**src/rtl/au_pkg.sv**
```systemverilog
// Shared constants and helpers for the arithmetic-unit adder family.
// The ARCH encodings select the carry network used by au_carry_net.
package au_pkg;

  localparam int AU_ARCH_RCA         = 0;
  localparam int AU_ARCH_SKLANSKY    = 1;
  localparam int AU_ARCH_KOGGE_STONE = 2;

  // Number of prefix levels needed to span n positions: clog2(n), at least 1.
  function automatic int au_prefix_levels(input int n);
    return (n <= 1) ? 1 : $clog2(n);
  endfunction

endpackage

```
**src/rtl/au_carry_net.sv**
```systemverilog
// Carry network: turns per-bit generate/propagate plus carry-in into the
// carry vector c[WIDTH:0], where c[i] is the carry into bit i.
module au_carry_net
  import au_pkg::*;
#(
  parameter int WIDTH = 8,
  parameter int ARCH  = AU_ARCH_RCA
) (
  input  logic [WIDTH-1:0] g,
  input  logic [WIDTH-1:0] p,
  input  logic             ci,
  output logic [WIDTH:0]   c
);

  // The carry-in sits at prefix position 0 as a pure generate, so the
  // network spans WIDTH+1 positions and the group generate at position i
  // is exactly the carry into bit i.
  localparam int N      = WIDTH + 1;
  localparam int LEVELS = au_prefix_levels(N);

  if (ARCH == AU_ARCH_RCA) begin : g_rca

    always_comb begin
      c[0] = ci;
      for (int i = 0; i < WIDTH; i++) begin
        c[i+1] = g[i] | (p[i] & c[i]);
      end
    end

  end else if (ARCH == AU_ARCH_SKLANSKY || ARCH == AU_ARCH_KOGGE_STONE) begin : g_prefix

    logic [N-1:0] gg [LEVELS+1];
    logic [N-1:0] pp [LEVELS+1];

    // NOTE: every level is fully copied from the level below before any node
    // is combined, so each element has a default and no latch is inferred.
    always_comb begin
      int j;
      gg[0] = {g, ci};
      pp[0] = {p, 1'b0};
      for (int l = 0; l < LEVELS; l++) begin
        gg[l+1] = gg[l];
        pp[l+1] = pp[l];
        for (int i = 0; i < N; i++) begin
          if (ARCH == AU_ARCH_KOGGE_STONE) begin
            j = (i >= (1 << l)) ? i - (1 << l) : -1;
          end else begin
            // Sklansky: upper half of each 2^(l+1) block takes the prefix
            // ending just below its half boundary.
            j = (((i >> l) & 1) == 1) ? ((i >> l) << l) - 1 : -1;
          end
          if (j >= 0) begin
            gg[l+1][i] = gg[l][i] | (pp[l][i] & gg[l][j]);
            pp[l+1][i] = pp[l][i] & pp[l][j];
          end
        end
      end
      c = gg[LEVELS];
    end

  end else begin : g_bad_arch

    $error("au_carry_net: unsupported ARCH value %0d", ARCH);

  end

endmodule

```
**src/rtl/au_add_ovf.sv**
```systemverilog
// Registered two's-complement adder with carry-in and signed-overflow flag.
// One cycle of latency, a new operand set accepted every cycle.
module au_add_ovf
  import au_pkg::*;
#(
  parameter int WIDTH = 8,
  parameter int ARCH  = AU_ARCH_RCA
) (
  input  logic             clk,
  input  logic             rst,
  input  logic [WIDTH-1:0] a,
  input  logic [WIDTH-1:0] b,
  input  logic             ci,
  output logic [WIDTH-1:0] s,
  output logic             v
);

  logic [WIDTH-1:0] g;
  logic [WIDTH-1:0] p;
  logic [WIDTH:0]   c;
  logic [WIDTH-1:0] sum;
  logic             ovf;

  assign g = a & b;
  assign p = a ^ b;

  au_carry_net #(
    .WIDTH (WIDTH),
    .ARCH  (ARCH)
  ) u_carry_net (
    .g  (g),
    .p  (p),
    .ci (ci),
    .c  (c)
  );

  assign sum = p ^ c[WIDTH-1:0];
  // Signed overflow: carry into the sign bit disagrees with carry out of it.
  assign ovf = c[WIDTH] ^ c[WIDTH-1];

  // NOTE: registers use non-blocking assignments so every flop samples the
  // pre-edge values regardless of block evaluation order.
  always_ff @(posedge clk) begin
    if (rst) begin
      s <= '0;
      v <= 1'b0;
    end else begin
      s <= sum;
      v <= ovf;
    end
  end

endmodule

```
**config.mk**
```make
export PLATFORM = asap7
export DESIGN_NAME = au_add_ovf
export DESIGN_NICKNAME = d
export VERILOG_FILES = /design/src/rtl/au_pkg.sv /design/src/rtl/au_carry_net.sv /design/src/rtl/au_add_ovf.sv
export SDC_FILE = /design/constraint.sdc
export NUM_CORES = 1
export LEC_CHECK = 0
export BUFFER_PORTS_ARGS = -buffer_cell BUFx4_ASAP7_75t_R
export CAP_MARGIN = 20
export CELL_PAD_IN_SITES_DETAIL_PLACEMENT = 1
export CELL_PAD_IN_SITES_GLOBAL_PLACEMENT = 1
export CORE_MARGIN = 0.5
export CORE_UTILIZATION = 34
export CORNER = TC
export DETAILED_ROUTE_END_ITERATION = 10
export PLACE_DENSITY_LB_ADDON = 0.1
export SYNTH_ARGS = -nofsm -noshare
export SYNTH_HDL_FRONTEND = slang
export SYNTH_SLANG_ARGS = --single-unit
```
**constraint.sdc**
```tcl
# times in ps, capacitances in fF
create_clock -name clk -period 650 [get_ports clk]
set_input_delay 0 -clock clk [delete_from_list [all_inputs] [get_ports clk]]
set_output_delay 0 -clock clk [all_outputs]
set_load 0.5 [all_outputs]
```
# Yosys cells after proc, flatten, opt, wreduce, memory -nomap -nowiden
# Cells that the tools add are included.
[classes]
add_sub_neg = 0
n_mul = 0
div_mod_pow = 0
magnitude_cmp = 0
eq_ne = 0
shift = 0
muxes = 0
n_bitwise = 20
n_reduce_logical = 0
[ops]
columns = ["operator", "n"]
rows = [
  ["$xor A8 B8 Y8", 2],
  ["$and A1 B1 Y1", 8],
  ["$and A8 B8 Y8", 1],
  ["$or A1 B1 Y1", 8],
  ["$xor A1 B1 Y1", 1],
]
[totals]
reg_bits = 9
latchBits = 0
ram_bits = 0
romBits = 0
input_bits = 19
wordCells = 22
memories = 0

# Depth between registers and ports, before layout
# Gate-level depths: netlist of run 1.
[depth]
ltp_word = 18
mapped_depth = 15

# Hierarchy
# Synthesis of run 1 repeated with hierarchy kept, for this count alone.
[hier_totals]
cells_unflattened = 69
area_unflattened_um2 = 9.564
[by_module_without_submodules]
columns = ["mod", "n_inst", "cells_each", "area_each_um2"]
rows = [
  ["au_add_ovf", 1, 53, 7.902],
  ["au_carry_net", 1, 16, 1.662],
]

# Worst setup path before layout of run 1
# No wires, ideal clock.
[synth_timing]
path_type = "input port to flip-flop"
start = "input b[0]"
end = "register v"
arrival_ps = 325.1
path_slack_ps = 307.3
cell_stages = 15
cell_sequence = "FAx1 -> INVx1 -> FAx1 -> INVx1 -> FAx1 -> INVx1 -> FAx1 -> INVx1 -> FAx1 -> INVx1 -> FAx1 -> FAx1 -> INVx1 -> AND3x1 -> OA21x2"
[synth_between]
elab_chain_cells = 18
[synth_lines]
columns = ["item", "line_no", "source"]
rows = [
  ["start: declaration", "au_add_ovf.sv:12", "input logic [WIDTH-1:0] b,"],
  ["$xor A8 B8 Y8", "au_add_ovf.sv:25", "assign p = a ^ b;"],
  ["$and A1 B1 Y1", "au_carry_net.sv:26", "c[i+1] = g[i] | (p[i] & c[i]);"],
  ["$or A1 B1 Y1 *", "au_carry_net.sv:26", ""],
  ["$and A1 B1 Y1 *", "au_carry_net.sv:26", ""],
  ["$or A1 B1 Y1 *", "au_carry_net.sv:26", ""],
  ["$and A1 B1 Y1 *", "au_carry_net.sv:26", ""],
  ["$or A1 B1 Y1 *", "au_carry_net.sv:26", ""],
  ["$and A1 B1 Y1 *", "au_carry_net.sv:26", ""],
  ["(+2 left out)", "--", ""],
  ["$or A1 B1 Y1 *", "au_carry_net.sv:26", ""],
  ["$and A1 B1 Y1 *", "au_carry_net.sv:26", ""],
  ["$or A1 B1 Y1 *", "au_carry_net.sv:26", ""],
  ["$and A1 B1 Y1 *", "au_carry_net.sv:26", ""],
  ["$or A1 B1 Y1 *", "au_carry_net.sv:26", ""],
  ["$and A1 B1 Y1", "au_carry_net.sv:26", ""],
  ["$or A1 B1 Y1", "au_carry_net.sv:26", ""],
  ["$xor A1 B1 Y1 *", "au_add_ovf.sv:39", "assign ovf = c[WIDTH] ^ c[WIDTH-1];"],
  ["end signal: assignment", "au_add_ovf.sv:49", "v <= ovf;"],
  ["end: declaration", "au_add_ovf.sv:15", "output logic v"],
]
# Mark *: on every way between the ends. The rest lies on a longest branch, timed or not.
# A chain may end at the register's enable or synchronous reset.

# Final worst setup path of run 1
# Same ends and word-level chain as after synthesis.

==> results_dict.tcl, run 1 <==
set metrics [dict create \
    ant_nets 0 \
    syn_avg_cell_area_um2 0.133 \
    ys_ff_latch 9 \
    min_to "s[0]" \
    synthCells 48 \
    routed_wl_um 83 \
    nets 107 \
    cp_cell_sequence "BUFx4 > FAx1 > INVx1 > FAx1 > INVx1 > FAx1 > INVx1 > FAx1 > INVx1 > FAx1 > INVx1 > FAx1 > FAx1 > INVx1 > AND3x1 > OA21x2" \
    max_freq_ghz 2.98 \
    place_hpwl_um 82.4 \
    drive_gt1_share_pct 45.0 \
    wl_m4_um 10 \
    drt_iter0_drc 8 \
    holdCritPathClass "input pin to flip-flop" \
    cts_resized 0 \
    worst-setup-path-type "input pin to flip-flop" \
    firstDrtPassIters 2 \
    finalCritPeriodShare_pct 51.6 \
    synth_seq_area_share_pct 41.1 \
    hold_ws_ps 2.44 \
    drc 0 \
    endpoint_kind "flip-flop" \
    wl_m2_um 27 \
    holdPathStages 3 \
    worst_pin_slew_ps 59.1 \
    initial_core_util_pct 37.0 \
    max_cap_violations 0 \
    grt_max_degree 7 \
    area_growth_pct 62.3 \
    cp_max_fo 2 \
    wl_m3_um 35 \
    overflow 0 \
    antenna-diode-count 0 \
    clkPwrFrac_pct 24.6 \
    cpMostUsedCell "FAx1" \
    cts.sinks 9 \
    swShare_pct 24.7 \
    cts_tree "done" \
    power_switching_mw 0.0114 \
    finalCoreUtilization_pct 60.0 \
    top_layer "M5" \
    cts.path.max_buffers 2 \
    die_x_um 5.33 \
    drv_slew 0 \
    path_buf_inv 7 \
    cts_setup_buffers 0 \
    crit_required_ps 676 \
    rsz0062_at_grt "no" \
    total_power_mw 0.0460 \
    grt_usage_pct 4.33 \
    critPathMaxStageDelay_ps 36 \
    p_int_mw 0.0346 \
    yosysTopAreaCell "DFFHQNx1" \
    final_area_um2 10.4 \
    outcome "finished clean" \
    cts_buffers 3 \
    timing.critical_path.from_type "input pin" \
    combPwrFrac_pct 32.6 \
    crit_slowest_cell "FAx1" \
    ys_top_cells_by_area "DFFHQNx1 41%, FAx1 22%, INVx1 12%, NOR2x1 8.2%, XNOR2x1 5.5%" \
    period_minus_slack_ps 336 \
    gp_congestion 0.472 \
    synth_top_area_share_pct 41.1 \
    synth_area_um2 6.39 \
    ios 28 \
    p_per_area_nw_per_um2 4440 \
    worst-path-stages 16 \
    fill_cells 138 \
    core_um2 17.3 \
    dieArea_um2 28.4 \
    setup_tns_ps 0 \
    port_buffers 27 \
    leakage_nw 7.91 \
    clock-root-buffer "BUFx2" \
    relSlewSlack_pct 81.5 \
    critPathTopFamily "adder cells" \
    die_h_um 5.33 \
    power_frac_seq_pct 42.9 \
    clkSlewWorstSetupHoldPaths_ps 16 \
    viasPerCell 3.72 \
    finalSetupViolations 0 \
    num_vias 409 \
    postPlaceCellArea_um2 9.93 \
    hold_violations 0 \
    crit_arrival_ps 361 \
    max-vdd-ir-drop_uv 962 \
    yosys_warnings 1 \
    wl_per_cell_um 0.755 \
    htreeDepth 1 \
    row_count 15 \
    yosysUniqueCellTypes 11 \
    grt_first_pass_wirelength_um 149 \
    grt_pass1_vias 453 \
    hp-start "ci" \
    syn_nets 74 \
]
kinds of logic (layout without fill, tap and decap cells):
kind of cell,Yosys count,in the layout,share of synthesized area [%]
DFF,9,9,41.1
and+or+nand+nor,10,10,15.8
xor gates and xnor gates,2,2,5.48
buffers and inverters,19,51,13.7
adders and majority gates,7,7,22.4
AOI/OAI and AO/OA,1,1,1.60
synthesized netlist by cell type:
library cell and instances:
NOR3x1 1, AND2x2 1, NOR2x1 6, AND3x1 1
INVx1 18, XNOR2x1 2, FAx1 7, DFFHQNx1 9
BUFx3 1, OA21x2 1, AND2x4 1
per-layer routing:
metal,global-route usage (%),vias to the layer above
M7,0,-
M6,0,0
M5,5.53,0
M4,1.68,12
M3,7.07,35
M2,7.71,188
M1,-,174
what timing repair did:
action,in CTS,in global routing
hold buffers,2,0
endpoints found under the hold margin,6,0
endpoints found under the setup margin,0,0
worst max-delay path by stage:
stage / endpoint / start / slack (ps)
2_1_floorplan: v / b[0] / 307
3_3_place_gp: v / b[0] / 271
3_5_place_dp: v / b[0] / 268
4_1_cts: v / b[0] / 312
5_1_grt: v / b[0] / 292
6_report: v / b[0] / 314
cell usage in the layout, fill, tap and decap left out, drive strengths merged:
| cell type | count |
|---|---|
| XNOR2 | 2 |
| OA21 | 1 |
| DFFHQN | 9 |
| BUF | 33 |
| INV | 18 |
| NOR2 | 6 |
| AND2 | 2 |
| AND3 | 1 |
| FA | 7 |
| NOR3 | 1 |
stage by stage:
stage	setup slack, ps	std cells
final	314	110
after global routing	292	110
after CTS	312	110
after floorplan	307	48
after detailed placement	268	104
after global placement	271	104
state kept, by name, indices dropped and copies added (netlist names):
register and cells:
v 1, s 8
power by group through the flow:
stage / combinational (mW) / clock (mW) / sequential [mW]
after detailed placement: 0.0150 / 0 / 0.0203
after global routing: 0.0157 / 0.0119 / 0.0198
after CTS: 0.0152 / 0.0115 / 0.0197
after global placement: 0.0149 / 0 / 0.0202
final: 0.0150 / 0.0113 / 0.0197
after floorplan: 0.00762 / 0 / 0.0202
area by class of cell:
type | instances | area, um^2 | share of cell area, %
clock buffer | 4 | 0.292 | 2.81
inverter | 18 | 0.787 | 7.59
multi-input combinational | 20 | 2.89 | 27.8
sequential | 9 | 2.62 | 25.3
tap | 30 | 0.875 | 8.44
timing repair buffer | 29 | 2.90 | 28.0
No activity file was read; power rests on OpenSTA's default activity.
==> run 2, diff against run 1 <==
--- a/config.mk
+++ b/config.mk
@@ -10,7 +10,7 @@
 export CELL_PAD_IN_SITES_DETAIL_PLACEMENT = 1
 export CELL_PAD_IN_SITES_GLOBAL_PLACEMENT = 1
 export CORE_MARGIN = 0.5
-export CORE_UTILIZATION = 34
+export CORE_UTILIZATION = 32
 export CORNER = TC
 export DETAILED_ROUTE_END_ITERATION = 10
 export PLACE_DENSITY_LB_ADDON = 0.1
==> constraint.sdc (replaced) <==
# times in ps, capacitances in fF
create_clock -name clk -period 340 [get_ports clk]
set_input_delay 0 -clock clk [delete_from_list [all_inputs] [get_ports clk]]
set_output_delay 0 -clock clk [all_outputs]
set_load 0.5 [all_outputs]
==> results_dict.tcl, run 2 (synthesized netlist as in run 1, its figures left out) <==
set metrics [dict create \
    outcome "finished clean" \
    gp_congestion 0.494 \
    row_count 16 \
    drc 0 \
    grt_max_degree 7 \
    max_cap_violations 0 \
    core_um2 18.9 \
    power_switching_mw 0.0224 \
    fill_cells 142 \
    routed_wl_um 93 \
    max_freq_ghz 3.18 \
    viasPerCell 3.60 \
    clkPwrFrac_pct 24.2 \
    overflow 0 \
    nets 110 \
    critPathMaxStageDelay_ps 31 \
    holdCritPathClass "input pin to flip-flop" \
    layout_commonest_cell "BUFx4" \
    leakage_nw 8.23 \
    die_h_um 5.47 \
    cts.sinks 9 \
    port_buffers 27 \
    multi_input_area_um2 2.89 \
    area_growth_pct 67.8 \
    firstDrtPassIters 2 \
    drive_gt1_share_pct 47.0 \
    combPwrFrac_pct 33.9 \
    total_power_mw 0.0899 \
    finalCoreUtilization_pct 56.7 \
    p_int_mw 0.0675 \
    top_register "s" \
    num_vias 414 \
    power_frac_seq_pct 41.9 \
    relSlewSlack_pct 84.9 \
    largest_register_ff_count 8 \
    swShare_pct 24.9 \
    ios 28 \
    drt_iter0_drc 11 \
    dieArea_um2 29.9 \
    finalSetupViolations 0 \
    cts_buffers 3 \
    cts_setup_buffers 0 \
    cpMostUsedCell "FAx1" \
    hp-start "a[4]" \
    worst-setup-path-type "input pin to flip-flop" \
    wl_per_cell_um 0.809 \
    die_x_um 5.47 \
    antenna-diode-count 0 \
    drv_slew 0 \
    final_cell_mix "24 x BUFx4, 18 x INVx1, 9 x DFFHQNx1" \
    grt_pass1_vias 516 \
    reg.largest.list "s x8, v x1" \
    endpoint_kind "flip-flop" \
    place_hpwl_um 91.8 \
    hold_ws_ps 4.48 \
    worst_pin_slew_ps 48.3 \
    ant_nets 0 \
    seqCellArea_um2 2.62 \
    grt_usage_pct 4.78 \
    p_per_area_nw_per_um2 8390 \
    cp_max_fo 2 \
    initial_core_util_pct 33.8 \
    htreeDepth 1 \
    cts_tree "done" \
    grt_first_pass_wirelength_um 168 \
    dp_cells 108 \
    holdPathStages 3 \
    timing.critical_path.from_type "input pin" \
    crit_slowest_cell "FAx1" \
    clkSlewWorstSetupHoldPaths_ps 16 \
    crit_arrival_ps 340 \
    finalCritPeriodShare_pct 92.3 \
    min_to "s[4]" \
    rsz0062_at_grt "no" \
    fin_cells 115 \
    period_minus_slack_ps 314 \
    cp_cell_sequence "BUFx4f > FAx1 > INVx1 > FAx1 > INVx1 > FAx1 > INVx1 > FAx1 > INVx1 > FAx1 > INVx1 > FAx1 > FAx1 > INVx1 > AND3x1 > OA21x2" \
    clock-root-buffer "BUFx2" \
    max-vdd-ir-drop_uv 2070 \
    hold_violations 0 \
    crit_required_ps 366 \
    cts.path.max_buffers 2 \
]
[run 2: cell types whose count changed in the layout (fill, tap and decap cells not counted)]
cell    before  now
BUFx2        6    7
BUFx3        0    2
BUFx4       27   24
BUFx4f       0    3
[run 2: worst max path at each step]
stage               startpoint  to  slack, ps  depth (start not counted)
floorplan                 b[0]   v         -3                         15
global placement          b[0]   v        -27                         16
detailed placement        b[0]   v        -32                         16
CTS                       b[0]   v         11                         16
global route              b[0]   v          2                         16
finish                    b[0]   v         26                         16
[run 2: timing repair]
| action | in CTS | in global routing |
|---|---|---|
| resized for setup | 0 | 3 |
| setup endpoints to repair | 0 | 2 |
| hold buffers | 2 | 1 |
| hold endpoints to repair | 6 | 1 |
[run 2: critical path, delay by kind of cell]
| family | cells | cell delay, ps |
|---|---|---|
| adders and majority gates | 7 | 172 |
| AOI/OAI and AO/OA | 1 | 21 |
| and+or+nand+nor | 1 | 26 |
| buffers and inverters | 7 | 119 |
[run 2: area by class of cell]
class | instances | area share (%)
Sequential cell | 9 | 24.5
Multi-Input combinational cell | 20 | 26.9
Clock buffer | 4 | 2.72
Tap cell | 32 | 8.71
Timing Repair Buffer | 32 | 29.8
Inverter | 18 | 7.35
[run 2: routing by layer]
metal  GRT usage, %  vias to the layer above  wire length (um)
M7                0                        -                 0
M6                0                        0                 0
M5             5.24                        2                13
M4             1.64                       14                12
M3             9.85                       32                43
M2             6.91                      187                24
M1                -                      179                 -
[run 2: stage by stage]
step	cell area (um^2)	worst slack, ps	TNS (ps)
CTS	10.6	11.2	0
global route	10.7	1.87	0
floorplan	6.39	-2.73	-2.73
finish	10.7	26.0	0
global placement	10.2	-27.4	-57.1
detailed placement	10.2	-32.5	-69.2
[run 2: power groups by stage]
stage / logic (mW) / clock network [mW] / registers [mW]
6_report: 0.0305 / 0.0218 / 0.0377
2_1_floorplan: 0.0146 / 0 / 0.0386
5_1_grt: 0.0322 / 0.0230 / 0.0379
3_5_place_dp: 0.0298 / 0 / 0.0387
4_1_cts: 0.0302 / 0.0221 / 0.0377
3_3_place_gp: 0.0295 / 0 / 0.0386
